[config.mk]
export PLATFORM = ihp-sg13g2
export DESIGN_NAME = llsc_ctrl_flat
export DESIGN_NICKNAME = d
export VERILOG_FILES = /design/src/rtl/llsc_ctrl_if.sv /design/src/rtl/llsc_ctrl.sv /design/src/flat_wrapper.sv
export SDC_FILE = /design/constraint.sdc
export NUM_CORES = 1
export LEC_CHECK = 0
export BUFFER_PORTS_ARGS = -buffer_cell sg13g2_buf_2
export CORE_MARGIN = 24
export CORE_UTILIZATION = 56
export CTS_BUF_LIST = sg13g2_buf_2 sg13g2_buf_4 sg13g2_buf_8
export DETAILED_ROUTE_END_ITERATION = 8
export HOLD_SLACK_MARGIN = 0.15
export PLACE_DENSITY = 0.92
export SYNTH_ARGS = -nofsm -noshare
export SYNTH_HDL_FRONTEND = slang
export SYNTH_SLANG_ARGS = --single-unit
[constraint.sdc]
create_clock -name clk -period 5.97 [get_ports clk]
set_input_delay 1.194 -clock clk [delete_from_list [all_inputs] [get_ports clk]]
set_output_delay 1.194 -clock clk [all_outputs]
set_load 0.1 [all_outputs]
[src/rtl/llsc_ctrl_if.sv]
// LL/SC sequencer bundle: MEM-stage request, snoop feed
// and the conditional-store bus port.
interface llsc_ctrl_if #(
  parameter int ADDR_W = 32
);
  logic              mem_valid;
  logic [1:0]        mem_op;
  logic [ADDR_W-1:0] mem_addr;
  logic [31:0]       mem_wdata;
  logic              snoop_valid;
  logic [ADDR_W-1:0] snoop_addr;
  logic              bus_req;
  logic [ADDR_W-1:0] bus_addr;
  logic [31:0]       bus_wdata;
  logic              bus_ack;

  modport master (
    output mem_valid, mem_op, mem_addr, mem_wdata,
    output snoop_valid, snoop_addr, bus_ack,
    input  bus_req, bus_addr, bus_wdata
  );

  modport slave (
    input  mem_valid, mem_op, mem_addr, mem_wdata,
    input  snoop_valid, snoop_addr, bus_ack,
    output bus_req, bus_addr, bus_wdata
  );
endinterface

[src/rtl/llsc_ctrl.sv]
// LL/SC sequencer: owns the link reservation, issues the
// conditional store and drives the LLbit write port.
module llsc_ctrl #(
  parameter int ADDR_W  = 32,
  parameter int GRAN    = 2,
  parameter int TIMEOUT = 16
) (
  input  logic        clk,
  input  logic        rst,
  input  logic        flush,
  llsc_ctrl_if.slave  bus,
  output logic        stall_o,
  output logic        sc_valid_o,
  output logic        sc_result_o,
  output logic        llbit_we_o,
  output logic        llbit_wdata_o
);
  localparam int CW = (TIMEOUT > 1) ? $clog2(TIMEOUT) : 1;

  typedef enum logic [1:0] {
    IDLE,
    SC_REQ,
    SC_RESP
  } state_t;

  state_t                 state_q, state_d;
  logic                   link_valid_q, link_valid_d;
  logic [ADDR_W-1:GRAN]   link_addr_q, link_addr_d;
  logic [CW-1:0]          cnt_q, cnt_d;
  logic                   res_q, res_d;
  logic [ADDR_W-1:0]      baddr_q, baddr_d;
  logic [31:0]            bdata_q, bdata_d;
  logic                   llwe_q, llwe_d;
  logic                   llwd_q, llwd_d;

  logic is_ll, is_sc, snoop_hit, addr_hit, last;

  assign is_ll = bus.mem_valid && (bus.mem_op == 2'b01);
  assign is_sc = bus.mem_valid && (bus.mem_op == 2'b10);

  assign snoop_hit = link_valid_q && bus.snoop_valid &&
    (bus.snoop_addr[ADDR_W-1:GRAN] == link_addr_q);
  assign addr_hit = link_valid_q &&
    (bus.mem_addr[ADDR_W-1:GRAN] == link_addr_q);

  assign last = (TIMEOUT != 0) &&
    (cnt_q == CW'(TIMEOUT - 1));

  if (GRAN > 0) begin : g_unused
    logic unused_lo;
    assign unused_lo = ^{bus.mem_addr[GRAN-1:0],
                         bus.snoop_addr[GRAN-1:0]};
  end

  // State, link and latched-store registers
  always_ff @(posedge clk or posedge rst) begin
    if (rst) begin
      state_q      <= IDLE;
      link_valid_q <= 1'b0;
      link_addr_q  <= '0;
      cnt_q        <= '0;
      res_q        <= 1'b0;
      baddr_q      <= '0;
      bdata_q      <= '0;
      llwe_q       <= 1'b0;
      llwd_q       <= 1'b0;
    end else begin
      state_q      <= state_d;
      link_valid_q <= link_valid_d;
      link_addr_q  <= link_addr_d;
      cnt_q        <= cnt_d;
      res_q        <= res_d;
      baddr_q      <= baddr_d;
      bdata_q      <= bdata_d;
      llwe_q       <= llwe_d;
      llwd_q       <= llwd_d;
    end
  end

  // Next state: flush beats LL/SC/FSM, which beat snoops
  always_comb begin
    state_d      = state_q;
    link_valid_d = link_valid_q;
    link_addr_d  = link_addr_q;
    cnt_d        = cnt_q;
    res_d        = res_q;
    baddr_d      = baddr_q;
    bdata_d      = bdata_q;
    llwe_d       = 1'b0;
    llwd_d       = 1'b0;
    if (flush) begin
      state_d      = IDLE;
      link_valid_d = 1'b0;
    end else begin
      unique case (state_q)
        IDLE: begin
          if (is_ll) begin
            link_addr_d  = bus.mem_addr[ADDR_W-1:GRAN];
            link_valid_d = 1'b1;
            llwe_d       = 1'b1;
            llwd_d       = 1'b1;
          end else if (is_sc) begin
            link_valid_d = 1'b0;
            llwe_d       = 1'b1;
            if (addr_hit && !snoop_hit) begin
              baddr_d = bus.mem_addr;
              bdata_d = bus.mem_wdata;
              cnt_d   = '0;
              state_d = SC_REQ;
            end else begin
              res_d   = 1'b0;
              state_d = SC_RESP;
            end
          end else if (snoop_hit) begin
            link_valid_d = 1'b0;
            llwe_d       = 1'b1;
          end
        end
        SC_REQ: begin
          if (bus.bus_ack) begin
            res_d   = 1'b1;
            state_d = SC_RESP;
          end else if (last) begin
            res_d   = 1'b0;
            state_d = SC_RESP;
          end else if (TIMEOUT != 0) begin
            cnt_d = cnt_q + CW'(1);
          end
        end
        SC_RESP: state_d = IDLE;
        default: state_d = IDLE;
      endcase
    end
  end

  assign bus.bus_req   = (state_q == SC_REQ);
  assign bus.bus_addr  = baddr_q;
  assign bus.bus_wdata = bdata_q;

  assign stall_o = (state_q == SC_REQ) ||
    ((state_q == IDLE) && is_sc && !flush);

  assign sc_valid_o  = (state_q == SC_RESP) && !flush;
  assign sc_result_o = sc_valid_o && res_q;

  assign llbit_we_o    = llwe_q;
  assign llbit_wdata_o = llwd_q;
endmodule

[src/flat_wrapper.sv]
// flat-port wrapper written by rule: the top's interface ports become plain ports
module llsc_ctrl_flat 
#(
  parameter int ADDR_W  = 32,
  parameter int GRAN    = 2,
  parameter int TIMEOUT = 16
)
  (clk, rst, flush, stall_o, sc_valid_o, sc_result_o, llbit_we_o, llbit_wdata_o, bus_mem_valid, bus_mem_op, bus_mem_addr, bus_mem_wdata, bus_snoop_valid, bus_snoop_addr, bus_bus_ack, bus_bus_req, bus_bus_addr, bus_bus_wdata);
  llsc_ctrl_if #(.ADDR_W(ADDR_W)) bus_i ();
  input  logic clk;
  input  logic rst;
  input  logic flush;
  output logic stall_o;
  output logic sc_valid_o;
  output logic sc_result_o;
  output logic llbit_we_o;
  output logic llbit_wdata_o;
  input wire logic [$bits(bus_i.mem_valid)-1:0] bus_mem_valid;
  input wire logic [$bits(bus_i.mem_op)-1:0] bus_mem_op;
  input wire logic [$bits(bus_i.mem_addr)-1:0] bus_mem_addr;
  input wire logic [$bits(bus_i.mem_wdata)-1:0] bus_mem_wdata;
  input wire logic [$bits(bus_i.snoop_valid)-1:0] bus_snoop_valid;
  input wire logic [$bits(bus_i.snoop_addr)-1:0] bus_snoop_addr;
  input wire logic [$bits(bus_i.bus_ack)-1:0] bus_bus_ack;
  output wire logic [$bits(bus_i.bus_req)-1:0] bus_bus_req;
  output wire logic [$bits(bus_i.bus_addr)-1:0] bus_bus_addr;
  output wire logic [$bits(bus_i.bus_wdata)-1:0] bus_bus_wdata;
  assign bus_i.mem_valid = bus_mem_valid;
  assign bus_i.mem_op = bus_mem_op;
  assign bus_i.mem_addr = bus_mem_addr;
  assign bus_i.mem_wdata = bus_mem_wdata;
  assign bus_i.snoop_valid = bus_snoop_valid;
  assign bus_i.snoop_addr = bus_snoop_addr;
  assign bus_i.bus_ack = bus_bus_ack;
  assign bus_bus_req = bus_i.bus_req;
  assign bus_bus_addr = bus_i.bus_addr;
  assign bus_bus_wdata = bus_i.bus_wdata;
  llsc_ctrl #(.ADDR_W(ADDR_W), .GRAN(GRAN), .TIMEOUT(TIMEOUT)) u_core (.clk(clk), .rst(rst), .flush(flush), .bus(bus_i), .stall_o(stall_o), .sc_valid_o(sc_valid_o), .sc_result_o(sc_result_o), .llbit_we_o(llbit_we_o), .llbit_wdata_o(llbit_wdata_o));
endmodule
==> impl_results.md, run 1 <==
* First-pass GRT wire length at 27.5 mm
* Clock Skew at between 4 and 5 ps
* Final antenna-violating net count at 0
* Leak at between 300 and 400 nW
* Final setup TNS at 0 ps
* Final setup fails at 0
* Worst Hold Launch: u_core.bus.bus_wdata[16]
* Failing checks: fanout limit
* FF-to-FF Start: u_core.link_addr_q[19]
* YS warnings at 1
* Drt wl/cell at 34.1 um
* F_max at 321 MHz
* Avg Inst Size Synth at 25.1 um^2
* Sequential share of the synthesized area at around three fifths
* Finished Core Util at 70.6%
* Fin. max-slew vios at 0
* Number of max-cap violations at 0
* 1st-pass router iterations at 4
* FILL cells at 639
* Via density at 6.02
* Simple-gate area share of the yosys netlist at 6.30%
* Final Cell Area at 0.0106 mm^2
* Max-fanout violation count at 1
* Complex-gate fraction of the synthesized area at 1.11%
* Number of global-route vias before repair at 3650
* Die H at ~170 um
* Synth top area cells: dfrbpq_1 59%, mux2_1 19%, xor2_1 7.5%
* Initial Util at between 50 and 60%
* Routability cong. at 0.529
* Worst-path clk slew at 40 ps
* RSZ-0062 raised after global routing: false
* Vias at 3367
* Critical-path maximum fanout at 4
* DP HPWL at 15.9 mm
* CP endpoint kind: primary output
* Syn-to-layout area delta at 22.1%
* # diodes at 0
* Fin. Hold Viols at 0
* TritonCTS clock tree: built
* Largest net degree at the start of global routing at 17
* Slew Limit Headroom at 87.5%
* Status: finished, violations left
* PD cells at roughly 150 mW/mm^2
* Die W at between 150 and 200 um
* Hold-fix buffers, CTS at 0
* Area leader, netlist: dfrbpq_1
* Crit Path Category: in -> out
* Min Hold Slack at 318 ps
* GRT Total Usage at 8.50%
* Drt drc at 0
* Post-Syn Area at 0.00869 mm^2
* Final worst path period share at roughly 52%
* CTS HTree Levels at 4
* Hold Crit Depth at 1
* Nets at 657
* Root Buffer: buf_4
* Syn Inst Count at 346
* Number of synthesized register bits at approximately 100
* Clk sink count at 104
* R2R Path End: u_core.bus.bus_wdata[30]
* VDD IR max at 0.00510 V
* CTS buffer count at 17
* Worst-margin pin slew at 314 ps
* Io pins at between 150 and 200
* Min-Delay Path Class: reg -> reg
* Postcts setup bufs at 0
* Hold EP: u_core.bus.bus_wdata[16]
* Die ar. at roughly 0.030 mm^2
* CP Launch Type: input port
* Initial antenna violation count at 0
* Routed wire length at between 15 and 20 mm
* CORE AREA at 0.0150 mm^2
* Clk buf depth at 2
* Initial DRC count at 202
* Area after DPL at 0.0102 mm^2
* Worst EP arrival at about 1900 ps
* Mapped Nets at 450
* Largest family of logic cells by synthesized area: multiplexers
* Tap Count at 0
* Clock Latency Late Sink at 330 ps
* Worst EP required at 4780 ps
* Post-synthesis xor/xnor area fraction at 10.0%
* Post-cts repair resize count at 0
* R2R setup slack at ~3800 ps
* Min Tclk post-route at 3120 ps
* Row Count at 32
* Yosys top cell area share at 58.6%
* Grt total ovfl at 0
* Post-synthesis mux area share at 20.4%
* # port buffers at 171
* Share of layout cells above drive strength 1 at a little over a third
* Primary FF master, synth: dfrbpq_1
* Library cells used by synthesis at 28
* Reg2Reg Depth at 9
==> report_power, final <==
part	switching, mW	internal (mW)
registers	0.0327	0.996
clock network	0.166	0.206
logic	0.0600	0.0801
==> synth_stat cells (2+ instances only) <==
cell and number:
a21oi_1 5, and2_1 3, buf_1 4, buf_16 3, buf_8 4, dfrbpq_1 104
inv_1 7, mux2_1 90, mux2_2 7, nand2_1 8, nand3_1 4, nand4_1 11
nor2_1 4, nor2b_1 3, nor3_1 2, nor4_1 13, o21ai_1 4, or2_1 2
xnor2_1 15, xor2_1 45
==> final cells by class <==
type / instances / area (um^2) / share of cell area, %
sequential: 104 / 5090 / 48.0
multi-input combinational: 223 / 3290 / 31.0
timing repair buffer: 200 / 1760 / 16.6
clock buffer: 17 / 392 / 3.69
clock inverter: 8 / 43.5 / 0.410
inverter: 7 / 38.1 / 0.359
==> cells by family after synthesis <==
group / Yosys count
flip-flops: 104
multiplexers: 97
XOR/XNOR: 60
AND/OR/NAND/NOR: 56
buffers and inverters: 19
AO/OA/AOI/OAI: 10
==> worst max-delay path, cell delays in order <==
cell and delay, ps:
buf_2 60, nor2b_1 160, and3_1 190, or2_1 100
buf_2 220
==> placed cells by master, fill, tap and decap left out, types with 2 or more instances in the layout <==
| cell type | instances |
|---|---|
| buf_2 | 171 |
| dfrbpq_1 | 104 |
| mux2_1 | 90 |
| xor2_1 | 45 |
| buf_1 | 29 |
| buf_8 | 16 |
| xnor2_1 | 15 |
| inv_1 | 15 |
| nor4_1 | 13 |
| nand4_1 | 11 |
| nand2_1 | 8 |
| mux2_2 | 7 |
| a21oi_1 | 5 |
| nor2_1 | 4 |
| nand3_1 | 4 |
| o21ai_1 | 4 |
| nor2b_1 | 3 |
| and2_1 | 3 |
| nor3_1 | 2 |
| or2_1 | 2 |
==> flip-flops by register name (all words and copies together), names as in the netlist <==
register and flops:
u_core.res_q 1, u_core.link_valid_q 1, u_core.state_q 2, u_core.llbit_we_o 1, u_core.cnt_q 4, u_core.link_addr_q 30, u_core.bus.bus_addr 32, u_core.bus.bus_wdata 32
u_core.llbit_wdata_o 1
==> metrics by stage <==
step / std cells / power, mW / worst slack [ps]
6_report: 559 / 1.54 / 2850
5_1_grt: 559 / 1.59 / 2780
4_1_cts: 559 / 1.55 / 2850
3_5_place_dp: 534 / 1.18 / 2690
3_3_place_gp: 534 / 1.17 / 2770
2_1_floorplan: 346 / 1.12 / 2080
==> how the worst max path moves through the flow <==
stage / startpoint / to / slack, ps / depth (start not counted)
after floorplan: flush / sc_result_o / 2080 / 2
after global placement: bus_mem_addr[6] / u_core.bus.bus_wdata[6] / 2770 / 10
after detailed placement: bus_mem_addr[19] / u_core.bus.bus_wdata[30] / 2690 / 10
after CTS: bus_mem_op[1] / stall_o / 2850 / 5
after global routing: bus_mem_op[1] / stall_o / 2780 / 5
final: bus_mem_op[1] / stall_o / 2850 / 5
==> metal layers <==
layer | global-route usage, % | routed length, um
Metal2 | 23.1 | 10900
Metal3 | 12.1 | 7690
Metal4 | 0 | 438
Metal5 | 0 | 0
Note: power is estimated with default switching activity, not from simulation.
==> run 2, diff against run 1 <==
CORE_UTILIZATION = 52   (was 56)
PLACE_DENSITY = 0.87   (was 0.92)
clock period = 3.04 ns   (was 5.97 ns; I/O delays follow)
==> impl_results.md, run 2 (synthesis gave the netlist of run 1 again) <==
* Clock Skew at 13.2 ps (+8.42 ps)
* Min Hold Slack at 318 ps (+0.748 ps)
* Slew Limit Headroom at 79.9% (-7.6 points)
* Crit Path Category: in -> reg
* Initial DRC count at 171 (-15%)
* Clk sink count at 104 (unchanged)
* Final setup fails at 0 (unchanged)
* Die ar. at 0.0314 mm^2 (+5.5%)
* Nets at 658 (+0.15%)
* Final cell count without fillers at 560 (+0.18%)
* Commonest non-fill, non-tap cells in the layout: 175 x buf_2, 104 x dfrbpq_1, 90 x mux2_1
* Die W at 177 um (+2.7%)
* Die H at 177 um (+2.7%)
* Commonest non-fill, non-tap cell in the layout: buf_2
* # diodes at 0 (unchanged)
* Final antenna-violating net count at 0 (unchanged)
* Worst-path clk slew at 40 ps (about the same)
* RSZ-0062 raised after global routing: false
* Postcts setup bufs at 0 (unchanged)
* Fin. Hold Viols at 0 (unchanged)
* Worst slack, placed at 649 ps (-2040 ps)
* Routability cong. at 0.563 (+6.3%)
* Area after DPL at 0.0102 mm^2 (+0.14%)
* VDD IR max at 0.00289 V (-43%)
* Fin. max-slew vios at 0 (unchanged)
* CP endpoint kind: register
* Clk buf depth at 2 (unchanged)
* Reg2Reg Depth at 8 (-1)
* CP Launch Type: input port
* TritonCTS clock tree: built
* Largest net degree at the start of global routing at 17 (unchanged)
* CP dominant cell by count: buf_2
* GRT Total Usage at 8.21% (-0.29 points)
* Status: finished, violations left
* Initial antenna violation count at 0 (unchanged)
* Critical Path Max Stage Delay at 240 ps (+20 ps)
* Worst EP required at 3260 ps (-1520 ps)
* CTS HTree Levels at 4 (unchanged)
* FF-to-FF Start: u_core.link_addr_q[15]
* Drt wl/cell at 34.0 um (-0.17%)
* Initial Util at 54.0% (-3.8 points)
* Hold Crit Depth at 1 (unchanged)
* Setup slack after layout at 1040 ps (-1810 ps)
* PD cells at 285 mW/mm^2 (+96%)
* Critical-path maximum fanout at 8 (+4)
* Slowest cell on the critical path: nor4_1
* CORE AREA at 0.0161 mm^2 (+7.1%)
* Final setup TNS at 0 ps (unchanged)
* 1st-pass router iterations at 4 (unchanged)
* Leak at 418 nW (+17%)
* Drt drc at 0 (unchanged)
* Post-placement cell count at 535 (+0.19%)
* Grt total ovfl at 0 (unchanged)
* Final worst path period share at 65.7%
* Via density at 5.94 (-1.3%)
* Hold-fix buffers, CTS at 0 (unchanged)
* Row Count at 33 (+3.1%)
* Failing checks: fanout limit
* Number of max-cap violations at 0 (unchanged)
* Worst EP arrival at 2220 ps (+300 ps)
* Clock Latency Late Sink at 340 ps (about the same)
* Post-cts repair resize count at 0 (unchanged)
* Routed wire length at 19.1 mm (about the same)
* Io pins at 174 (unchanged)
* Tap Count at 0 (unchanged)
* First-pass GRT wire length at 28.1 mm (+2.1%)
* Worst-margin pin slew at 503 ps (+189 ps)
* Worst Setup SP: bus_mem_addr[19]
* CP cell instances: buf_2 -> xor2_1 -> nor4_1 -> nand4_1 -> nor2_2 -> and3_2 -> buf_2 -> buf_1 -> mux2_1
* CTS buffer count at 17 (unchanged)
* Min Tclk post-route at 2000 ps
* Number of global-route vias before repair at 3673 (+0.63%)
* F_max at 500 MHz
* Min-Delay Path Class: reg -> reg
* Vias at 3328 (-1.2%)
* Max-fanout violation count at 1 (unchanged)
* DP HPWL at 15.9 mm (+0.36%)
* Root Buffer: buf_4
* Share of layout cells above drive strength 1 at 36.1% (+0.65 points)
* Syn-to-layout area delta at 22.3%
* Final Cell Area at 0.0106 mm^2 (+0.14%)
* # port buffers at 171 (unchanged)
* Worst Hold Launch: u_core.bus.bus_addr[17]
run 2: cell types whose count changed in the layout (fill, tap and decap cells not counted), sizes merged:
cell / change
buf: +1
run 2: cell type report:
cell class / count / area (um^2)
fill: 751 / 5470
sequential: 104 / 5090
multi-input combinational: 223 / 3290
timing repair buffer: 201 / 1780
clock buffer: 17 / 392
clock inverter: 8 / 43.5
inverter: 7 / 38.1
run 2: worst paths after layout:
path | to | slack, ps
max in group asynchronous | u_core.link_addr_q[29] | 1670
min in group asynchronous | u_core.bus.bus_wdata[14] | 600
hold reg to reg | u_core.bus.bus_addr[17] | 320
hold / removal | u_core.bus.bus_addr[17] | 320
setup reg to reg | u_core.bus.bus_wdata[26] | 1180
setup / recovery | u_core.bus.bus_wdata[26] | 1040
run 2: worst max-delay path, delay by kind of cell:
family	cells	cell delay [ps]
XOR/XNOR	1	100
buffers and inverters	3	470
multiplexers	1	210
AND/OR/NAND/NOR	4	820
run 2: metal layers:
| layer | vias to the layer above | track usage, % | routed length [um] |
|---|---|---|---|
| Metal1 | 1720 | - | - |
| Metal2 | 1546 | 21.1 | 10500 |
| Metal3 | 60 | 12.6 | 8180 |
| Metal4 | 2 | 0.0720 | 393 |
| Metal5 | - | 0 | 22 |
run 2: power breakdown:
group	total [mW]	internal (mW)	switching, mW
Clock	0.741	0.405	0.335
Sequential	2.02	1.96	0.0615
Combinational	0.273	0.158	0.116
run 2: per-stage QoR:
| step | total power [mW] | util (%) |
|---|---|---|
| 2_1_floorplan | 2.20 | - |
| 3_3_place_gp | 2.30 | 63.3 |
| 3_5_place_dp | 2.31 | 63.3 |
| 4_1_cts | 3.05 | 66.0 |
| 5_1_grt | 3.13 | 66.0 |
| 6_report | 3.03 | 66.0 |
==> run 3, diff against run 2 <==
ABC_AREA = 1   (was unset)
CORE_UTILIZATION = 51   (was 52)
PLACE_DENSITY = 0.84   (was 0.87)
clock period = 1.64 ns   (was 3.04 ns; I/O delays follow)
==> impl_results.md, run 3 <==
* Grt total ovfl at 0 (unchanged)
* Vias at 6154 (+85%)
* Drt wl/cell at 26.1 um (-23%)
* Share of layout cells above drive strength 1 at 35.9% (-0.19 points)
* Die W at 200 um (+13%)
* VDD IR max at 0.00804 V (+180%)
* Initial DRC count at 291 (+70%)
* Post-Syn Area at 0.0118 mm^2 (+36%)
* RSZ-0062 raised after global routing: false
* Number of synthesized register bits at 104 (unchanged)
* Most common cell in the netlist: nand2_1
* CP Launch Type: register
* CTS buffer count at 17 (unchanged)
* Worst EP arrival at 1660 ps (-560 ps)
* Tap Count at 0 (unchanged)
* TritonCTS clock tree: built
* Number of global-route vias before repair at 6098 (+66%)
* Failing checks: fanout limit
* Syn Inst Count at 837 (+140%)
* CP cell instances: inv_8 -> nand2_1 -> o21ai_1 -> nor2_1 -> nand2b_1 -> nor2_2 -> nand2_2 -> nor2_2 -> and2_2 -> nand3_1 -> buf_8 -> buf_8 -> nand2_2 -> nand2_2
* Synth top area cells: dfrbpq_1 43%, nand2_2 12%, nand2_1 8.9%
* F_max at between 600 and 700 MHz
* Final setup fails at 0 (unchanged)
* Worst EP required at 1760 ps (-1500 ps)
* PD cells at 427 mW/mm^2 (+50%)
* CP Buf/Inv Count at 3 (unchanged)
* Io pins at 174 (unchanged)
* Drt drc at 0 (unchanged)
* Yosys top cell area share at 43.1% (-16 points)
* Largest net degree at the start of global routing at 17 (unchanged)
* Critical Path Max Stage Delay at 260 ps (+20 ps)
* Worst-margin pin slew at 253 ps (-251 ps)
* Crit-path leading delay family: simple AND/OR/NAND/NOR gates
* FILL cells at 1212 (+61%)
* Initial antenna violation count at 0 (unchanged)
* Number of max-cap violations at 0 (unchanged)
* Clock Power Share at 23.2% (-1.2 points)
* Slew Limit Headroom at 89.9% (+10 points)
* Routability cong. at 0.551 (-2.0%)
* Slowest cell on the critical path: dfrbpq_1
* Routed wire length at 28.4 mm (+49%)
* Multi-input logic area at 0.00559 mm^2 (+70%)
* Clk sink count at 104 (unchanged)
* Combinational power share at 14.6% (+5.6 points)
* Commonest non-fill, non-tap cell in the layout: buf_2
* CP dominant cell by count: nand2_2
* Switching Share at 21.5% (+4.6 points)
* Hold-fix buffers, CTS at 0 (unchanged)
* Area leader, netlist: dfrbpq_1
* Die H at 200 um (+13%)
* Clk buf depth at 2 (unchanged)
* Clock Skew at 6.08 ps (-7.14 ps)
* # diodes at 0 (unchanged)
* Sequential share of the synthesized area at 43.1% (-16 points)
* Fin. max-slew vios at 0 (unchanged)
* Fin. Hold Viols at 0 (unchanged)
* Final Cell Area at 0.0142 mm^2 (+33%)
* Min Tclk post-route at 1550 ps
* GRT Total Usage at 9.37% (+1.2 points)
* Status: finished, violations left
* Syn-to-layout area delta at 19.9%
* Min-Delay Path Class: in -> reg
* Reg power frac at 62.2% (-4.3 points)
* Die ar. at 0.0401 mm^2 (+28%)
* Nets at 1185 (+80%)
* Via density at 5.66 (-4.7%)
* YS warnings at 1 (unchanged)
* Library cells used by synthesis at 26 (-7.1%)
* Commonest non-fill, non-tap cells in the layout: 180 x buf_2, 145 x nand2_1, 131 x nand2_2
* Initial Util at 52.8% (-1.2 points)
* Critical-path maximum fanout at 8 (unchanged)
* Worst-path clk slew at 30 ps (about the same)
* Root Buffer: buf_8
* Max-fanout violation count at 1 (unchanged)
* Avg Inst Size Synth at 14.1 um^2 (-44%)
* DP HPWL at 24.2 mm (+52%)
* 1st-pass router iterations at 4 (unchanged)
* Leak at 599 nW (+43%)
* # port buffers at 171 (unchanged)
* Final antenna-violating net count at 0 (unchanged)
* CORE AREA at 0.0224 mm^2 (+39%)
* CTS HTree Levels at 4 (unchanged)
* Synth cell count leaders: 145 x nand2_1, 131 x nand2_2, 129 x nor2_1
* CP endpoint kind: register
* First-pass GRT wire length at 42.0 mm (+50%)
* Area after DPL at 0.0137 mm^2 (+34%)
* Final setup TNS at 0 ps (unchanged)
* Primary FF master, synth: dfrbpq_1
* Clock Latency Late Sink at 240 ps (-100 ps)
* Row Count at 39 (+18%)
* Mapped Nets at 941 (+110%)
* Crit Path Category: reg -> reg
* Final worst path period share at 94.2%
* Net Switching at 1.30 mW (+150%)
* Internal at 4.76 mW (+89%)
* FF+latch area at 0.00510 mm^2 (+0.14%)
## run 3: cell count changes after synthesis, sizes merged, moves of 13 or more
| cell | change |
|---|---|
| nand2 | +268 |
| nor2 | +137 |
| mux2 | -93 |
| inv | +84 |
| nand4 | +53 |
| xor2 | -38 |
| o21ai | +30 |
| buf | +26 |
| nand3 | +13 |
| nor4 | -13 |
## run 3: power by group through the flow
| stage | Clock (mW) | Combinational [mW] | Sequential (mW) |
|---|---|---|---|
| after floorplan | 0 | 0.601 | 3.75 |
| after global placement | 0 | 0.841 | 3.79 |
| after detailed placement | 0 | 0.856 | 3.80 |
| after CTS | 1.42 | 0.864 | 3.76 |
| after global routing | 1.50 | 0.984 | 3.78 |
| final | 1.40 | 0.888 | 3.77 |
## run 3: final timing paths
check / from / endpoint / slack, ps / cells after the start
max in group asynchronous: rst / u_core.bus.bus_addr[1] / 820 / 4
min in group asynchronous: rst / u_core.cnt_q[2] / 380 / 2
max reg2reg: u_core.link_addr_q[2] / u_core.bus.bus_addr[7] / 90 / 14
min: flush / u_core.llbit_we_o / 250 / 2
max: u_core.link_addr_q[2] / u_core.bus.bus_addr[7] / 90 / 14
min reg2reg: u_core.bus.bus_wdata[25] / u_core.bus.bus_wdata[25] / 290 / 2
## run 3: metrics by stage
stage	instances	power [mW]	hold WS, ps	util (%)	setup WS (ps)
after global placement	1058	4.63	274	61.0	26.8
final	1087	6.06	252	63.2	94.7
after detailed placement	1058	4.65	277	61.0	-14.5
after floorplan	837	4.35	265	-	8.99
after global routing	1087	6.27	242	63.2	0.458
after CTS	1083	6.04	236	63.0	84.0
## run 3: metal layers
layer / track usage, % / routed length (um)
Metal2: 23.2 / 14500
Metal3: 15.0 / 12700
Metal4: 0.156 / 1190
Metal5: 0 / 0
## run 3: kinds of logic after synthesis
| kind of cell | synth area share (%) |
|---|---|
| AO/OA/AOI/OAI | 3.83 |
| XOR/XNOR | 3.93 |
| buffers and inverters | 9.83 |
| flip-flops | 43.1 |
| multiplexers | 0.613 |
| AND/OR/NAND/NOR | 38.7 |
## run 3: layout make-up
cell class | count | share of cell area [%]
Inverter | 91 | 3.88
Timing Repair Buffer | 263 | 17.6
Multi-Input combinational cell | 604 | 39.4
Sequential cell | 104 | 36.0
Clock buffer | 17 | 2.83
Clock inverter | 8 | 0.307
## run 3: timing repair
| item | CTS | global route |
|---|---|---|
| setup endpoints to repair | 0 | 53 |
| resized for setup | 0 | 6 |
| setup buffers | 0 | 4 |
